File: config.mk
export PLATFORM = ihp-sg13g2
export DESIGN_NAME = key_entry_buffer
export DESIGN_NICKNAME = d
export VERILOG_FILES = /design/src/rtl/keypad_pkg.sv /design/src/rtl/key_entry_buffer_bcd_to_bin.sv /design/src/rtl/key_entry_buffer.sv
export SDC_FILE = /design/constraint.sdc
export NUM_CORES = 1
export LEC_CHECK = 0
export ABC_AREA = 1
export BUFFER_PORTS_ARGS = -buffer_cell sg13g2_buf_2
export CAP_MARGIN = 20
export CELL_PAD_IN_SITES_DETAIL_PLACEMENT = 1
export CELL_PAD_IN_SITES_GLOBAL_PLACEMENT = 1
export CORE_MARGIN = 20
export CORE_UTILIZATION = 49
export DETAILED_ROUTE_END_ITERATION = 8
export GPL_TIMING_DRIVEN = 0
export PLACE_DENSITY = 0.95
export SLEW_MARGIN = 40
export SYNTH_ARGS = -nofsm -noshare
export SYNTH_HDL_FRONTEND = slang
export SYNTH_HIERARCHICAL = 1
export SYNTH_SLANG_ARGS = --single-unit
File: constraint.sdc
create_clock -name clk -period 5.9 [get_ports clk]
set_input_delay 0.295 -clock clk [delete_from_list [all_inputs] [get_ports clk]]
set_output_delay 0.295 -clock clk [all_outputs]
set_load 0.05 [all_outputs]
File: src/rtl/keypad_pkg.sv
// Shared keypad definitions: key code constants and entry-buffer FSM states.
// Used by the keypad scanner consumers.
package keypad_pkg;

  localparam logic [3:0] KEY_DIGIT_MAX = 4'h9;
  localparam logic [3:0] KEY_BACKSPACE = 4'hD;
  localparam logic [3:0] KEY_ENTER     = 4'hE;
  localparam logic [3:0] KEY_CLEAR     = 4'hF;

  typedef enum logic {
    ST_ENTRY = 1'b0,
    ST_HOLD  = 1'b1
  } entry_state_e;

  function automatic logic is_digit(input logic [3:0] code);
    return (code <= KEY_DIGIT_MAX);
  endfunction

endpackage

File: src/rtl/key_entry_buffer_bcd_to_bin.sv
// Combinational packed-BCD to binary converter.
// Walks digits from most to least significant, accumulating acc*10 + digit.
module bcd_to_bin #(
  parameter int DIGITS = 4,
  parameter int VAL_W  = 14
) (
  input  logic [4*DIGITS-1:0] bcd,
  output logic [VAL_W-1:0]    bin
);

  always_comb begin
    bin = '0;
    for (int i = DIGITS - 1; i >= 0; i--) begin
      bin = (bin << 3) + (bin << 1) + VAL_W'(bcd[4*i +: 4]);
    end
  end

endmodule

File: src/rtl/key_entry_buffer.sv
// Collects keypad events into a BCD entry with clear/backspace/enter editing,
// then offers the finished entry on a valid/ready port.
module key_entry_buffer
  import keypad_pkg::*;
#(
  parameter int DIGITS = 4,
  parameter int VAL_W  = 14
) (
  input  logic                clk,
  input  logic                rst_n,
  input  logic                key_flag,
  input  logic [3:0]          key_value,
  input  logic                out_ready,
  output logic                out_valid,
  output logic [4*DIGITS-1:0] out_bcd,
  output logic [VAL_W-1:0]    out_bin,
  output logic [3:0]          out_count,
  output logic [4*DIGITS-1:0] disp_bcd,
  output logic [3:0]          disp_count,
  output logic                overflow,
  output logic                dropped
);

  localparam int         BCD_W     = 4 * DIGITS;
  localparam logic [3:0] MAX_COUNT = 4'(DIGITS);

  entry_state_e     state_q, state_d;
  logic             key_evt_q, key_evt_d;
  logic [BCD_W-1:0] entry_q, entry_d;
  logic [3:0]       count_q, count_d;
  logic [VAL_W-1:0] bin_q, bin_d;
  logic             out_valid_q, out_valid_d;
  logic [BCD_W-1:0] out_bcd_q, out_bcd_d;
  logic [VAL_W-1:0] out_bin_q, out_bin_d;
  logic [3:0]       out_count_q, out_count_d;
  logic             overflow_q, overflow_d;
  logic             dropped_q, dropped_d;

  logic [BCD_W-1:0] shifted_entry;
  logic [VAL_W-1:0] shifted_bin;
  logic [VAL_W-1:0] live_bin;

  assign shifted_entry = entry_q >> 4;

  // Backspace cannot undo a multiply-add cheaply, so the value is rebuilt from digits.
  bcd_to_bin #(.DIGITS(DIGITS), .VAL_W(VAL_W)) u_backspace_conv (
    .bcd (shifted_entry),
    .bin (shifted_bin)
  );

  bcd_to_bin #(.DIGITS(DIGITS), .VAL_W(VAL_W)) u_reference_conv (
    .bcd (entry_q),
    .bin (live_bin)
  );

  always_comb begin
    state_d     = state_q;
    key_evt_d   = key_flag;
    entry_d     = entry_q;
    count_d     = count_q;
    bin_d       = bin_q;
    out_valid_d = out_valid_q;
    out_bcd_d   = out_bcd_q;
    out_bin_d   = out_bin_q;
    out_count_d = out_count_q;
    overflow_d  = 1'b0;
    dropped_d   = 1'b0;

    unique case (state_q)
      ST_ENTRY: begin
        if (key_evt_q) begin
          if (is_digit(key_value)) begin
            if (count_q < MAX_COUNT) begin
              entry_d = (entry_q << 4) | BCD_W'(key_value);
              count_d = count_q + 4'd1;
              bin_d   = (bin_q << 3) + (bin_q << 1) + VAL_W'(key_value);
            end else begin
              overflow_d = 1'b1;
            end
          end else begin
            case (key_value)
              KEY_BACKSPACE: begin
                if (count_q != 4'd0) begin
                  entry_d = shifted_entry;
                  count_d = count_q - 4'd1;
                  bin_d   = shifted_bin;
                end
              end
              KEY_ENTER: begin
                out_bcd_d   = entry_q;
                out_bin_d   = bin_q;
                out_count_d = count_q;
                out_valid_d = 1'b1;
                entry_d     = '0;
                count_d     = 4'd0;
                bin_d       = '0;
                state_d     = ST_HOLD;
              end
              KEY_CLEAR: begin
                entry_d = '0;
                count_d = 4'd0;
                bin_d   = '0;
              end
              default: ;
            endcase
          end
        end
      end
      ST_HOLD: begin
        // Events arriving while an entry waits are lost, even on the accept cycle.
        if (key_evt_q) begin
          dropped_d = 1'b1;
        end
        if (out_valid_q && out_ready) begin
          out_valid_d = 1'b0;
          state_d     = ST_ENTRY;
        end
      end
      default: state_d = ST_ENTRY;
    endcase
  end

  always_ff @(posedge clk) begin
    if (!rst_n) begin
      state_q     <= ST_ENTRY;
      key_evt_q   <= 1'b0;
      entry_q     <= '0;
      count_q     <= 4'd0;
      bin_q       <= '0;
      out_valid_q <= 1'b0;
      out_bcd_q   <= '0;
      out_bin_q   <= '0;
      out_count_q <= 4'd0;
      overflow_q  <= 1'b0;
      dropped_q   <= 1'b0;
    end else begin
      state_q     <= state_d;
      key_evt_q   <= key_evt_d;
      entry_q     <= entry_d;
      count_q     <= count_d;
      bin_q       <= bin_d;
      out_valid_q <= out_valid_d;
      out_bcd_q   <= out_bcd_d;
      out_bin_q   <= out_bin_d;
      out_count_q <= out_count_d;
      overflow_q  <= overflow_d;
      dropped_q   <= dropped_d;
    end
  end

  // The incremental multiply-add value must always agree with a full conversion.
  always_ff @(posedge clk) begin
    if (rst_n) begin
      assert (bin_q == live_bin);
    end
  end

  assign out_valid  = out_valid_q;
  assign out_bcd    = out_bcd_q;
  assign out_bin    = out_bin_q;
  assign out_count  = out_count_q;
  assign disp_bcd   = entry_q;
  assign disp_count = count_q;
  assign overflow   = overflow_q;
  assign dropped    = dropped_q;

endmodule

======== After elaboration in Yosys (flattened, before gate mapping) ========
Cells that the tools add are included.
cells by class
  add/sub/neg operators ................... 8
  magnitude comparators ................... 2
  equality and inequality tests ........... 9
  muxes and demuxes ....................... 24
  bitwise gates (word level) .............. 5
  reductions and logical operators ........ 9
operators by type and width
  operator             count
  $mux 16              3
  $mux 14              3
  $pmux 16 s2          1
  $pmux 14 s2          1
  $or 16x4->16         1
  $add 13x4->14        1
  $add 14x14->14       1
  $add 14x4->14        1
  $add 12x10->13       1
  $eq 4x4->1 const B   3
  $mux 4               3
  $mux 1               10
  $add 8x4->9          1
  $add 7x5->8          1
  $pmux 4 s2           1
  $reduce_and 4->1     2
  $ne 2x1->1 const B   3
  $reduce_and 5->1     1
  $add 4x1->4 const B  1
  $le 4x4->1 const B   1
  $lt 4x3->1 const B   1
  $ne 2x2->1 const B   2
  $not 1->1            4
  $pmux 1 s2           2
  8 further kinds      8
word-level totals
  register bits ........................... 73
  input bits .............................. 8
  output and inout port bits .............. 57
  logic and storage cells ................. 68

======== Logic depth before layout (Yosys ltp) ========
Gate-level depths: netlist (run 1).
  depth after elaboration ................. 7
  mapped depth ............................ 30
  gate-level depth less buffers ........... 30

======== Hierarchy ========
Netlist (run 1), hierarchy kept.
by module, submodules not included
  module            instances  cells an instance  area an instance (um^2)  sequential area each (um^2)
  key_entry_buffer  1          463                6950.4                   3576.2
  bcd_to_bin        1          285                2483.9                   0.0

======== Worst setup path after synthesis (run 1) ========
No wires, ideal clock.
  path type ............................... register to register
  start ................................... register entry_q[13], in the netlist disp_bcd[13]
  end ..................................... register bin_q[11]
  library setup time ...................... 0.124 ns
  data arrival time ....................... 2.179 ns
  data required time ...................... 5.776 ns
  slack ................................... 3.597 ns
  cell stages (with the launch flop) ...... 25
  buffers on the path ..................... 1
  period minus slack after synthesis ...... 2.303 ns
  cell sequence ........................... dfrbpq_1 > inv_1 > nand2_1 > nand3_1 > buf_2 > nand3_1 > nand2_2 > nand2_1 > nand2_1 > nand2_1 > nand2_1 > nand2_1 > a21oi_1 > o21ai_1 > a21oi_1 > o21ai_1 > nand2_2 > nand3_1 > nand2_1 > inv_1 > nand3_1 > o21ai_1 > xnor2_1 > a21oi_1 > a21oi_1
between the ends
  word-level cells in the longest chain between the ends .. 7
ends and longest elaborated chain
  item                    RTL line                           RTL
  from (decl)             key_entry_buffer.sv:29             logic [BCD_W-1:0] entry_q, entry_d;
  from (signal assigned)  key_entry_buffer.sv:139            entry_q <= entry_d;
  $add 7x5->8             key_entry_buffer_bcd_to_bin.sv:14  bin = (bin << 3) + (bin << 1) + VAL_W'(bcd[4*i +: 4]);
  $add 8x4->9             key_entry_buffer_bcd_to_bin.sv:14
  $add 12x10->13          key_entry_buffer_bcd_to_bin.sv:14
  $add 13x4->14           key_entry_buffer_bcd_to_bin.sv:14
  net shifted_bin[11]     key_entry_buffer.sv:40             logic [VAL_W-1:0] shifted_bin;
  $mux 14                 key_entry_buffer.sv:83             if (count_q != 4'd0) begin
  $pmux 14 s2             key_entry_buffer.sv:81             case (key_value)
  $mux 14                 key_entry_buffer.sv:72             if (is_digit(key_value)) begin
  to (signal assigned)    key_entry_buffer.sv:141            bin_q <= bin_d;
  to (decl)               key_entry_buffer.sv:31             logic [VAL_W-1:0] bin_q, bin_d;
The timed path passes the listed nets, and every way through them passes these cells. The select of a mux whose other input is x is not followed.
A chain may end at the register's enable or synchronous reset.

======== Worst setup path in the final report (run 1) ========
Ends and elaborated chain as after synthesis.

==> results.sh, run 1 <==
export IMPL_num_vias=5780
export IMPL_die_y_microns=178.8
export IMPL_hold_worst_slack_ps=115.3
export IMPL_max_vdd_ir_drop_v=0.001235
export IMPL_synth_yosys_seq_area_share=0.3791
export IMPL_fin_area_sq_mm=0.01128
export IMPL_antennaDiodeCount=0
export IMPL_slew_headroom=0.8998
export IMPL_grt_max_degree=17
export IMPL_synthesis_to_finish_area_growth_pct=19.54
export IMPL_synth_yosys_warnings=4
export IMPL_antenna_violating_nets_post_route=0
export IMPL_post_synthesis_instance_area_sq_mm=0.009435
export IMPL_power_sequential_fraction=0.498
export IMPL_die_x_microns=178.8
export IMPL_detailed_place_area_sq_mm=0.01085
export IMPL_post_cts_resized_instances=0
export IMPL_detail_route_iter0_violations=394
export IMPL_h_tree_depth=4
export IMPL_fillerInstances=1443
export IMPL_rows=36
export IMPL_critical_path_most_common_cell="sg13g2_nand2_1"
export IMPL_critPathArrivalTime_ps=2770
export IMPL_crit_path_max_fanout=7
export IMPL_worst_path_top_cell_family_by_delay="simple AND/OR/NAND/NOR gates"
export IMPL_clk_insertion_delay_late_ps=340
export IMPL_grt_first_pass_wirelength_mm=40.20
export IMPL_setup_violations=0
export IMPL_critical_path_n_buffers_inverters=1
export IMPL_pins_over_their_fanout_limit=1
export IMPL_clkTransAtPathRegs_ps=30
export IMPL_top_layer="Metal5"
export IMPL_coreArea_sq_mm=0.01881
export IMPL_grt_pass1_vias=5741
export IMPL_netlist_cell_type_count=30
export IMPL_overall_die_area_sq_mm=0.03196
export IMPL_crit_path_cell_trace="xnor2_1 -> nand2b_1 -> nand2_1 -> nand2_1 -> nand2_2 -> nand2_1 -> nand2_1 -> nand2_1 -> nand2_1 -> nor2_1 -> a21oi_1 -> o21ai_1 -> a21oi_1 -> o21ai_1 -> nand2_2 -> nand3_1 -> nand2_1 -> inv_1 -> nand3_1 -> o21ai_1 -> xnor2_1 -> a21oi_1 -> a21oi_1"
export IMPL_worstSetupStartpointType="flip-flop"
export IMPL_ys_ff_latch=73
export IMPL_clock_skew_after_layout_ps=12.08
export IMPL_run_status="finished with violations"
export IMPL_cp_data_required_time_ps=6120
export IMPL_report_final_hold_viol_count=0
export IMPL_power_per_cell_area_mw_per_mm2=127.3
export IMPL_average_wire_per_cell_in_the_routed_design_microns=27.43
export IMPL_drc=0
export IMPL_tritoncts="built"
export IMPL_globalRouteTotalUtil=0.1115
export IMPL_switching_power_mw=0.4065
export IMPL_syn_instance_count=748
export IMPL_drt_total_wl_mm=26.09
export IMPL_max_cap_violations=0
export IMPL_worstHoldPathType="in -> reg"
export IMPL_placement_io_buffers=63
export IMPL_fmax_mhz=392.4
export IMPL_end_kind="flip-flop"
export IMPL_routedLengthmetal2_mm=14.79
export IMPL_post_cts_setup_buffer_count=0
export IMPL_clk_root_buffer_cell="sg13g2_buf_4"
export IMPL_cp_slowest_stage_delay_ps=290
export IMPL_combinationalPowerShare=0.256
export IMPL_antenna_violations_before_repair=0
export IMPL_worst_path_max_delay_cell="sg13g2_dfrbpq_1"
export IMPL_grt_setup_unrepaired="false"
export IMPL_share_clk_of_total_power=0.246
export IMPL_globalRouteOverflowTotal=0
export IMPL_gp_routability_congestion=0.4531
export IMPL_final_util=0.5995
export IMPL_setup_worst_path_class="reg -> reg"
export IMPL_detail_route_vias_per_cell=6.078
export IMPL_first_pass_iters=4
export IMPL_hold_buffer_count_at_cts=0
export IMPL_cts_sinks=73
export IMPL_cts_buffers_inserted=17
export IMPL_worst_slew_pin_slew_ps=251.3
export IMPL_pin_count=65
export IMPL_design_final_nets=954
export IMPL_postSynthAreaPerCell_sq_um=12.61
export IMPL_p_sw_frac=0.2832
export IMPL_ratio_of_cells_with_drive_above_1_in_the_final_layout=0.1325
export IMPL_failing_checks="max-fanout violations"
export IMPL_final_max_slew_viol_count=0
export IMPL_internal_power_mw=1.029
export IMPL_min_period_over_period=0.4319
export IMPL_fin_crit_ps=2548
export IMPL_cts_root_to_sink_buffers=2
export IMPL_start_util=0.5015
export IMPL_metal4WireLength_mm=1.817
export IMPL_metal3WireLength_mm=9.422
export IMPL_static_leakage_power_nw=400.6
export IMPL_detailedPlacementHpwl_mm=19.81
export IMPL_tap_cell_count=0
export IMPL_fin_setup_tns_ps=0
[cells in the mapped netlist]
cell type,count,area share
sg13g2_nand4_1,2,0.0023
sg13g2_a21o_1,2,0.0027
sg13g2_tielo,1,0.00077
sg13g2_and2_1,3,0.0029
sg13g2_nor2_1,35,0.027
sg13g2_inv_2,3,0.0023
sg13g2_nand3b_1,1,0.0013
sg13g2_tiehi,1,0.00077
sg13g2_buf_2,1,0.00096
sg13g2_nand2b_2,3,0.0046
sg13g2_o21ai_1,82,0.079
sg13g2_nor2b_2,1,0.0013
sg13g2_nand2_1,118,0.091
sg13g2_buf_1,28,0.022
sg13g2_a221oi_1,5,0.0077
sg13g2_nor3_1,9,0.0087
sg13g2_a21oi_1,103,0.099
sg13g2_inv_1,95,0.055
sg13g2_a22oi_1,14,0.016
sg13g2_nand2b_1,14,0.013
sg13g2_nor2b_1,11,0.011
sg13g2_nand2_2,35,0.040
sg13g2_xor2_1,21,0.032
sg13g2_nand3_1,58,0.056
sg13g2_a21oi_2,1,0.0015
sg13g2_dfrbpq_1,73,0.38
sg13g2_nor2_2,1,0.0012
sg13g2_buf_4,1,0.0015
sg13g2_and3_1,1,0.0013
sg13g2_xnor2_1,25,0.038
[path summary, 6_finish.rpt]
check	endpoint	startpoint	cells after the start	slack (ps)
max	bin_q[11]	disp_bcd[13]	23	3350
min	key_evt_q	key_flag	3	120
max reg2reg	bin_q[11]	disp_bcd[13]	23	3350
min reg2reg	out_bcd[11]	out_bcd[11]	2	290
[placed cells by master, fill, tap and decap left out, types with 2 or more instances in the layout]
cell type and n:
sg13g2_nor2_1 35, sg13g2_o21ai_1 82, sg13g2_a221oi_1 5, sg13g2_tiehi 73, sg13g2_xor2_1 21, sg13g2_nand2b_1 14, sg13g2_inv_1 102, sg13g2_tielo 18
sg13g2_and2_1 3, sg13g2_nand2_1 118, sg13g2_dfrbpq_1 73, sg13g2_nand3_1 58, sg13g2_xnor2_1 25, sg13g2_buf_8 16, sg13g2_buf_2 64, sg13g2_buf_1 55
sg13g2_nand4_1 2, sg13g2_a21oi_1 103, sg13g2_nor2b_1 11, sg13g2_nand2b_2 3, sg13g2_a21o_1 2, sg13g2_inv_2 3, sg13g2_a22oi_1 14, sg13g2_nor3_1 9
sg13g2_buf_4 2, sg13g2_nand2_2 35
[area by class of cell]
type / instances / area [sq um] / share of cell area
plain buffers: 30 / 226.8 / 0.02011
clock buffers: 17 / 391.9 / 0.03475
clock inverters: 7 / 38.10 / 0.003378
inverters: 98 / 538.9 / 0.04778
multi-input cells: 545 / 5079 / 0.4503
flip-flops and latches: 73 / 3576 / 0.3171
tie cells: 91 / 660.4 / 0.05856
repair buffers: 90 / 767.5 / 0.06805
[power groups by stage]
| stage | Sequential [mW] | Combinational, mW | Clock [mW] |
|---|---|---|---|
| after floorplan | 0.731 | 0.263 | 0 |
| after global placement | 0.720 | 0.325 | 0 |
| after detailed placement | 0.720 | 0.347 | 0 |
| after CTS | 0.714 | 0.350 | 0.357 |
| after global routing | 0.716 | 0.409 | 0.376 |
| final | 0.714 | 0.368 | 0.354 |
[sequential cells by signal, summed over array words and instances (netlist names)]
signal,flops
out_valid,1
bin_q,14
disp_count,4
overflow,1
key_evt_q,1
state_q,1
out_bin,14
out_bcd,16
disp_bcd,16
dropped,1
out_count,4
[metrics by stage]
stage / setup slack [ps] / std cells / power, mW
CTS: 3317 / 951 / 1.421
detailed placement: 3338 / 927 / 1.067
floorplan: 3597 / 837 / 0.9946
global placement: 3464 / 900 / 1.045
finish: 3352 / 951 / 1.436
global route: 2991 / 951 / 1.500
[tightest hold or removal path: stages]
cell            delay (ps)
sg13g2_buf_2            60
sg13g2_nand2_1          40
sg13g2_inv_1            30
[metal layers]
metal | up-vias | global-route usage
Metal3 | 264 | 0.1398
Metal4 | 9 | 0.009602
Metal1 | 2830 | -
Metal5 | - | 0
Metal2 | 2677 | 0.3194
[logic make-up after synthesis]
logic type      share of synthesized area
compound gates                     0.2059
xor+xnor                          0.07077
buf+inv                           0.08116
flops                              0.3791
other cells                      0.001539
simple gates                       0.2616
No activity file was read; power rests on OpenSTA's default activity.
==> inputs of run 2 (changes only) <==
--- a/config.mk
+++ b/config.mk
@@ -11,10 +11,10 @@
 export CELL_PAD_IN_SITES_DETAIL_PLACEMENT = 1
 export CELL_PAD_IN_SITES_GLOBAL_PLACEMENT = 1
 export CORE_MARGIN = 20
-export CORE_UTILIZATION = 49
+export CORE_UTILIZATION = 41
 export DETAILED_ROUTE_END_ITERATION = 8
 export GPL_TIMING_DRIVEN = 0
-export PLACE_DENSITY = 0.95
+export PLACE_DENSITY = 0.86
 export SLEW_MARGIN = 40
 export SYNTH_ARGS = -nofsm -noshare
 export SYNTH_HDL_FRONTEND = slang
==> constraint.sdc (replaced) <==
create_clock -name clk -period 2.08 [get_ports clk]
set_input_delay 0.104 -clock clk [delete_from_list [all_inputs] [get_ports clk]]
set_output_delay 0.104 -clock clk [all_outputs]
set_load 0.05 [all_outputs]
==> results.sh, run 2 (synthesized netlist as in run 1, its figures left out) <==
export IMPL_totalPowerFinal_mw=4.934
export IMPL_antennaDiodeCount=0
export IMPL_grt_max_degree=17
export IMPL_max_cap_violations=0
export IMPL_drt_total_wl_mm=25.20
export IMPL_clock_skew_after_layout_ps=7.372
export IMPL_failing_checks="max-fanout violations, negative setup slack"
export IMPL_die_y_microns=191.7
export IMPL_cp_slowest_stage_delay_ps=240
export IMPL_antenna_violating_nets_post_route=0
export IMPL_fillerInstances=1702
export IMPL_detailedPlacementHpwl_mm=17.96
export IMPL_ratio_of_cells_with_drive_above_1_in_the_final_layout=0.1791
export IMPL_first_pass_iters=4
export IMPL_grt_setup_unrepaired="true"
export IMPL_setup_slack_ps=-298.3
export IMPL_cts_root_to_sink_buffers=2
export IMPL_pin_count=65
export IMPL_final_max_slew_viol_count=0
export IMPL_layout_common_cells="sg13g2_buf_1 (101), sg13g2_inv_1 (100), sg13g2_nand2_1 (98)"
export IMPL_numPlacedInstances=927
export IMPL_preCtsSetupSlack_ps=-452.3
export IMPL_switching_power_mw=1.323
export IMPL_run_status="finished with violations"
export IMPL_setup_violations=5
export IMPL_final_util=0.5490
export IMPL_average_wire_per_cell_in_the_routed_design_microns=25.07
export IMPL_detail_route_vias_per_cell=5.619
export IMPL_metal4WireLength_mm=1.322
export IMPL_slew_headroom=0.8793
export IMPL_setup_worst_path_class="reg -> reg"
export IMPL_clk_root_buffer_cell="sg13g2_buf_8"
export IMPL_worstHoldPathType="in -> reg"
export IMPL_share_clk_of_total_power=0.347
export IMPL_layout_cells_most_common="sg13g2_buf_1"
export IMPL_worst_slew_pin_slew_ps=302.7
export IMPL_tap_cell_count=0
export IMPL_critPathArrivalTime_ps=2540
export IMPL_grt_pass1_vias=5752
export IMPL_globalRouteTotalUtil=0.09212
export IMPL_routedLengthmetal2_mm=13.87
export IMPL_finish_cell_count_without_fillers=1005
export IMPL_rows=39
export IMPL_hold_worst_slack_ps=52.86
export IMPL_grt_first_pass_wirelength_mm=38.92
export IMPL_fmax_mhz=420.5
export IMPL_metal3WireLength_mm=10.00
export IMPL_num_vias=5647
export IMPL_internal_power_mw=3.610
export IMPL_antenna_violations_before_repair=0
export IMPL_fin_setup_tns_ps=-782.3
export IMPL_max_vdd_ir_drop_v=0.004607
export IMPL_gp_routability_congestion=0.4645
export IMPL_worst_path_max_delay_cell="sg13g2_dfrbpq_2"
export IMPL_fin_crit_ps=2378
export IMPL_cts_sinks=73
export IMPL_globalRouteOverflowTotal=0
export IMPL_cts_buffers_inserted=17
export IMPL_clkTransAtPathRegs_ps=30
export IMPL_min_period_over_period=1.143
export IMPL_power_sequential_fraction=0.410
export IMPL_detail_route_iter0_violations=312
export IMPL_placement_io_buffers=63
export IMPL_crit_path_max_fanout=7
export IMPL_combinationalPowerShare=0.243
export IMPL_overall_die_area_sq_mm=0.03675
export IMPL_start_util=0.4233
export IMPL_clk_insertion_delay_late_ps=300
export IMPL_die_x_microns=191.7
export IMPL_report_final_hold_viol_count=0
export IMPL_design_final_nets=1001
export IMPL_power_per_cell_area_mw_per_mm2=403.2
export IMPL_h_tree_depth=4
export IMPL_critical_path_n_buffers_inverters=1
export IMPL_pins_over_their_fanout_limit=1
export IMPL_worst_path_top_cell_family_by_delay="simple AND/OR/NAND/NOR gates"
export IMPL_drc=0
export IMPL_coreArea_sq_mm=0.02229
export IMPL_p_sw_frac=0.2683
export IMPL_end_kind="flip-flop"
export IMPL_synthesis_to_finish_area_growth_pct=29.69
export IMPL_cp_data_required_time_ps=2250
export IMPL_detailed_place_area_sq_mm=0.01090
export IMPL_tritoncts="built"
export IMPL_static_leakage_power_nw=574.2
export IMPL_fin_area_sq_mm=0.01224
export IMPL_worstSetupStartpointType="flip-flop"
export IMPL_critical_path_most_common_cell="sg13g2_nand2_2"
export IMPL_crit_path_cell_trace="nand3_1 -> nand3_1 -> nand2_2 -> nand2_2 -> nand2_2 -> nand2_2 -> nand2_2 -> nand2_2 -> a21oi_2 -> o21ai_1 -> a21oi_2 -> o21ai_1 -> nand2_2 -> nand3_1 -> nand2_1 -> inv_1 -> nand3_1 -> o21ai_1 -> xnor2_1 -> a21oi_2 -> a21oi_2"
## run 2: what timing repair did
action,4_1_cts,5_1_grt
hold endpoints to repair,1,0
pin swaps,24,36
setup endpoints to repair,5,7
gates resized for setup,16,20
setup buffers,45,16
gates cloned,0,0
hold buffers,1,0
## run 2: layout make-up
cell class	count	area, sq um	share of cell area
multi-input cells	545	5238	0.4281
flip-flops and latches	73	3589	0.2933
repair buffers	138	1150	0.09401
clock buffers	24	800.2	0.06539
tie cells	91	660.4	0.05397
inverters	98	542.5	0.04434
plain buffers	29	217.7	0.01779
clock inverters	7	38.10	0.003114
## run 2: metal layers
metal / GRT usage / vias to the layer above / share of wire
Metal2: 0.2511 / 2559 / 0.55
Metal5: 0 / - / 0
Metal1: - / 2925 / -
Metal3: 0.1275 / 163 / 0.40
Metal4: 0.005147 / 0 / 0.052
## run 2: final timing paths
kind / slack (ps) / cells past startpoint / startpoint / to
setup / recovery: -300 / 21 / disp_bcd[10] / bin_q[11]
hold / removal: 50 / 3 / key_value[0] / bin_q[0]
setup reg to reg: -300 / 21 / disp_bcd[10] / bin_q[11]
hold reg to reg: 280 / 2 / out_bcd[1] / out_bcd[1]
## run 2: power groups by stage
stage                     clock network [mW]  registers [mW]  logic (mW)
after CTS                               1.72            2.02        1.08
after global placement                     0            2.04       0.943
final                                   1.71            2.02        1.20
after global routing                    1.78            2.03        1.34
after detailed placement                   0            2.04       0.982
after floorplan                            0            2.08       0.753
## run 2: worst register-to-register path, stage by stage, from the launching register on
cell and delay (ps):
sg13g2_dfrbpq_2 240, sg13g2_nand3_1 210, sg13g2_nand3_1 130, sg13g2_nand2_2 80, sg13g2_nand2_2 50, sg13g2_nand2_2 50
sg13g2_nand2_2 40, sg13g2_nand2_2 80, sg13g2_nand2_2 60, sg13g2_a21oi_2 70, sg13g2_o21ai_1 150, sg13g2_a21oi_2 100
sg13g2_o21ai_1 160, sg13g2_nand2_2 80, sg13g2_nand3_1 70, sg13g2_nand2_1 70, sg13g2_inv_1 50, sg13g2_nand3_1 90
sg13g2_o21ai_1 140, sg13g2_xnor2_1 150, sg13g2_a21oi_2 100, sg13g2_a21oi_2 70
==> inputs of run 3 (changes only) <==
--- a/config.mk
+++ b/config.mk
@@ -5,16 +5,15 @@
 export SDC_FILE = /design/constraint.sdc
 export NUM_CORES = 1
 export LEC_CHECK = 0
-export ABC_AREA = 1
 export BUFFER_PORTS_ARGS = -buffer_cell sg13g2_buf_2
 export CAP_MARGIN = 20
 export CELL_PAD_IN_SITES_DETAIL_PLACEMENT = 1
 export CELL_PAD_IN_SITES_GLOBAL_PLACEMENT = 1
 export CORE_MARGIN = 20
-export CORE_UTILIZATION = 41
+export CORE_UTILIZATION = 43
 export DETAILED_ROUTE_END_ITERATION = 8
 export GPL_TIMING_DRIVEN = 0
-export PLACE_DENSITY = 0.86
+export PLACE_DENSITY = 0.87
 export SLEW_MARGIN = 40
 export SYNTH_ARGS = -nofsm -noshare
 export SYNTH_HDL_FRONTEND = slang
==> results.sh, run 3 <==
export IMPL_ys_ff_latch=73
export IMPL_setup_slack_ps=-1048
export IMPL_syn_instance_count=988
export IMPL_hold_worst_slack_ps=141.2
export IMPL_switching_power_mw=1.514
export IMPL_grt_first_pass_wirelength_mm=59.82
export IMPL_run_status="finished with violations"
export IMPL_rows=44
export IMPL_tritoncts="built"
export IMPL_cp_data_required_time_ps=2240
export IMPL_num_vias=9083
export IMPL_coreArea_sq_mm=0.02858
export IMPL_clock_skew_after_layout_ps=7.340
export IMPL_detail_route_iter0_violations=829
export IMPL_grt_max_degree=17
export IMPL_fmax_mhz=319.7
export IMPL_layout_common_cells="sg13g2_buf_1 (179), sg13g2_nand2_1 (113), sg13g2_a21oi_1 (110)"
export IMPL_postSynthAreaPerCell_sq_um=12.89
export IMPL_detail_route_vias_per_cell=6.907
export IMPL_ys_top_cells_by_count="sg13g2_a21oi_1 (121), sg13g2_nand2_1 (116), sg13g2_o21ai_1 (84)"
export IMPL_failing_checks="max-fanout violations, negative setup slack"
export IMPL_power_per_cell_area_mw_per_mm2=325.7
export IMPL_die_y_microns=212.1
export IMPL_detailed_place_area_sq_mm=0.01434
export IMPL_final_util=0.5656
export IMPL_grtUsagemetal3=0.1628
export IMPL_ratio_of_cells_with_drive_above_1_in_the_final_layout=0.1567
export IMPL_fin_crit_ps=3128
export IMPL_globalRouteTotalUtil=0.1148
export IMPL_pins_over_their_fanout_limit=1
export IMPL_synth_yosys_warnings=4
export IMPL_combinationalPowerShare=0.291
export IMPL_setup_violations=7
export IMPL_clk_root_buffer_cell="sg13g2_buf_8"
export IMPL_antennaDiodeCount=0
export IMPL_final_max_slew_viol_count=0
export IMPL_yosys_top_cells_area="sg13g2_dfrbpq_1 (28%), sg13g2_a21oi_1 (8.6%), sg13g2_xnor2_1 (7.0%)"
export IMPL_design_final_nets=1311
export IMPL_grt_setup_unrepaired="true"
export IMPL_static_leakage_power_nw=715.9
export IMPL_metal2_demand_to_capacity_share_in_global_routing=0.3058
export IMPL_power_sequential_fraction=0.375
export IMPL_synthFlopType="sg13g2_dfrbpq_1"
export IMPL_antenna_violations_before_repair=0
export IMPL_report_final_hold_viol_count=0
export IMPL_setup_worst_path_class="reg -> reg"
export IMPL_synth_top_area_cell="sg13g2_dfrbpq_1"
export IMPL_preCtsSetupSlack_ps=-1216
export IMPL_fin_area_sq_mm=0.01617
export IMPL_detailedPlacementHpwl_mm=27.04
export IMPL_tap_cell_count=0
export IMPL_clk_insertion_delay_late_ps=300
export IMPL_grt_pass1_vias=8274
export IMPL_die_x_microns=212.1
export IMPL_netlist_cell_type_count=42
export IMPL_numPlacedInstances=1189
export IMPL_pin_count=65
export IMPL_slew_headroom=0.8712
export IMPL_end_kind="flip-flop"
export IMPL_totalPowerFinal_mw=5.265
export IMPL_cts_buffers_inserted=17
export IMPL_finish_cell_count_without_fillers=1315
export IMPL_fillerInstances=2112
export IMPL_layout_cells_most_common="sg13g2_buf_1"
export IMPL_average_wire_per_cell_in_the_routed_design_microns=33.65
export IMPL_max_vdd_ir_drop_v=0.01151
export IMPL_drt_total_wl_mm=44.25
export IMPL_clkTransAtPathRegs_ps=30
export IMPL_cts_sinks=73
export IMPL_crit_path_max_fanout=4
export IMPL_worstHoldPathType="in -> reg"
export IMPL_synthMostInstantiatedCell="sg13g2_a21oi_1"
export IMPL_synthesis_to_finish_area_growth_pct=26.92
export IMPL_synth_top_area_frac=0.2808
export IMPL_drc=0
export IMPL_overall_die_area_sq_mm=0.04499
export IMPL_internal_power_mw=3.751
export IMPL_worst_slew_pin_slew_ps=322.9
export IMPL_share_clk_of_total_power=0.334
export IMPL_h_tree_depth=4
export IMPL_min_period_over_period=1.504
export IMPL_synth_yosys_seq_area_share=0.2808
export IMPL_worstSetupStartpointType="flip-flop"
export IMPL_cts_root_to_sink_buffers=2
export IMPL_globalRouteOverflowTotal=0
export IMPL_max_cap_violations=0
export IMPL_post_synthesis_instance_area_sq_mm=0.01274
export IMPL_gp_routability_congestion=0.5087
export IMPL_global_route_usage_metal4=0.008092
export IMPL_placement_io_buffers=61
export IMPL_fin_setup_tns_ps=-5409
export IMPL_antenna_violating_nets_post_route=0
export IMPL_start_util=0.4457
export IMPL_p_sw_frac=0.2875
export IMPL_critPathArrivalTime_ps=3280
export IMPL_first_pass_iters=5
export IMPL_gr_max_usage_layer="Metal2"
## run 3: cell types whose count changed after synthesis, moves of 27 or more
cell	before	now
sg13g2_a221oi_1	5	33
sg13g2_inv_1	95	22
sg13g2_nand2_2	35	2
sg13g2_nand2b_1	14	61
sg13g2_nor2_1	35	77
sg13g2_nor3_1	9	36
sg13g2_xnor2_1	25	61
## run 3: cells by family (layout without fill, tap and decap cells)
| kind of cell | after synthesis | in the layout | share of synthesized area |
|---|---|---|---|
| AND/OR/NAND/NOR | 440 | 440 | 0.3064 |
| other | 2 | 77 | 0.001140 |
| AO/OA/AOI/OAI | 265 | 265 | 0.2079 |
| multiplexers | 9 | 9 | 0.01282 |
| buffers and inverters | 117 | 369 | 0.09744 |
| flip-flops | 73 | 73 | 0.2808 |
| XOR/XNOR | 82 | 82 | 0.09345 |
## run 3: worst max-delay path: stages (launching register included)
cell	delay [ps]
sg13g2_dfrbpq_2	230
sg13g2_buf_8	100
sg13g2_xor2_1	140
sg13g2_buf_2	130
sg13g2_o21ai_1	110
sg13g2_o21ai_1	140
sg13g2_nand4_1	210
sg13g2_buf_1	120
sg13g2_buf_1	70
sg13g2_buf_1	70
sg13g2_buf_1	90
sg13g2_xnor2_1	170
sg13g2_nand2_1	210
sg13g2_a221oi_1	160
sg13g2_buf_2	160
sg13g2_nand2b_1	100
sg13g2_o21ai_1	130
sg13g2_nor2_1	100
sg13g2_a21o_1	110
sg13g2_a22oi_1	90
sg13g2_xnor2_1	130
sg13g2_a22oi_1	120
sg13g2_a21oi_1	120
## run 3: layer usage
| layer | share of wire | wire [microns] |
|---|---|---|
| Metal3 | 0.38 | 16860 |
| Metal4 | 0.11 | 4765 |
| Metal2 | 0.51 | 22440 |
| Metal5 | 0.0042 | 187 |
## run 3: worst paths after layout
path                     start   endpoint  slack, ps  depth (start not counted)
setup / recovery  disp_bcd[13]  bin_q[10]      -1050                         22
hold / removal       out_ready    state_q        140                          4
setup reg to reg  disp_bcd[13]  bin_q[10]      -1050                         22
hold reg to reg      key_evt_q    dropped        270                          1
## run 3: repair_timing
| item | 4_1_cts | 5_1_grt |
|---|---|---|
| pin swaps | 38 | 56 |
| endpoints found under the hold margin | 4 | 0 |
| hold buffers | 2 | 0 |
| setup endpoints to repair | 7 | 25 |
| gates resized for setup | 36 | 35 |
| setup buffers | 45 | 51 |
## run 3: final cells by class
| type | instances | area [sq um] | share of cell area |
|---|---|---|---|
| plain buffers | 91 | 1114 | 0.06891 |
| clock buffers | 24 | 800.2 | 0.04949 |
| flip-flops and latches | 73 | 3587 | 0.2219 |
| multi-input cells | 796 | 8018 | 0.4960 |
| inverters | 23 | 134.3 | 0.008305 |
| tie cells | 77 | 558.8 | 0.03457 |
| repair buffers | 224 | 1916 | 0.1185 |
| clock inverters | 7 | 38.10 | 0.002357 |
## run 3: power by group through the flow
stage / clock network [mW] / logic (mW) / registers [mW]
floorplan: 0 / 0.915 / 2.01
global placement: 0 / 1.14 / 2.00
detailed placement: 0 / 1.21 / 1.99
CTS: 1.76 / 1.30 / 1.98
global route: 1.83 / 1.64 / 1.98
finish: 1.76 / 1.53 / 1.98
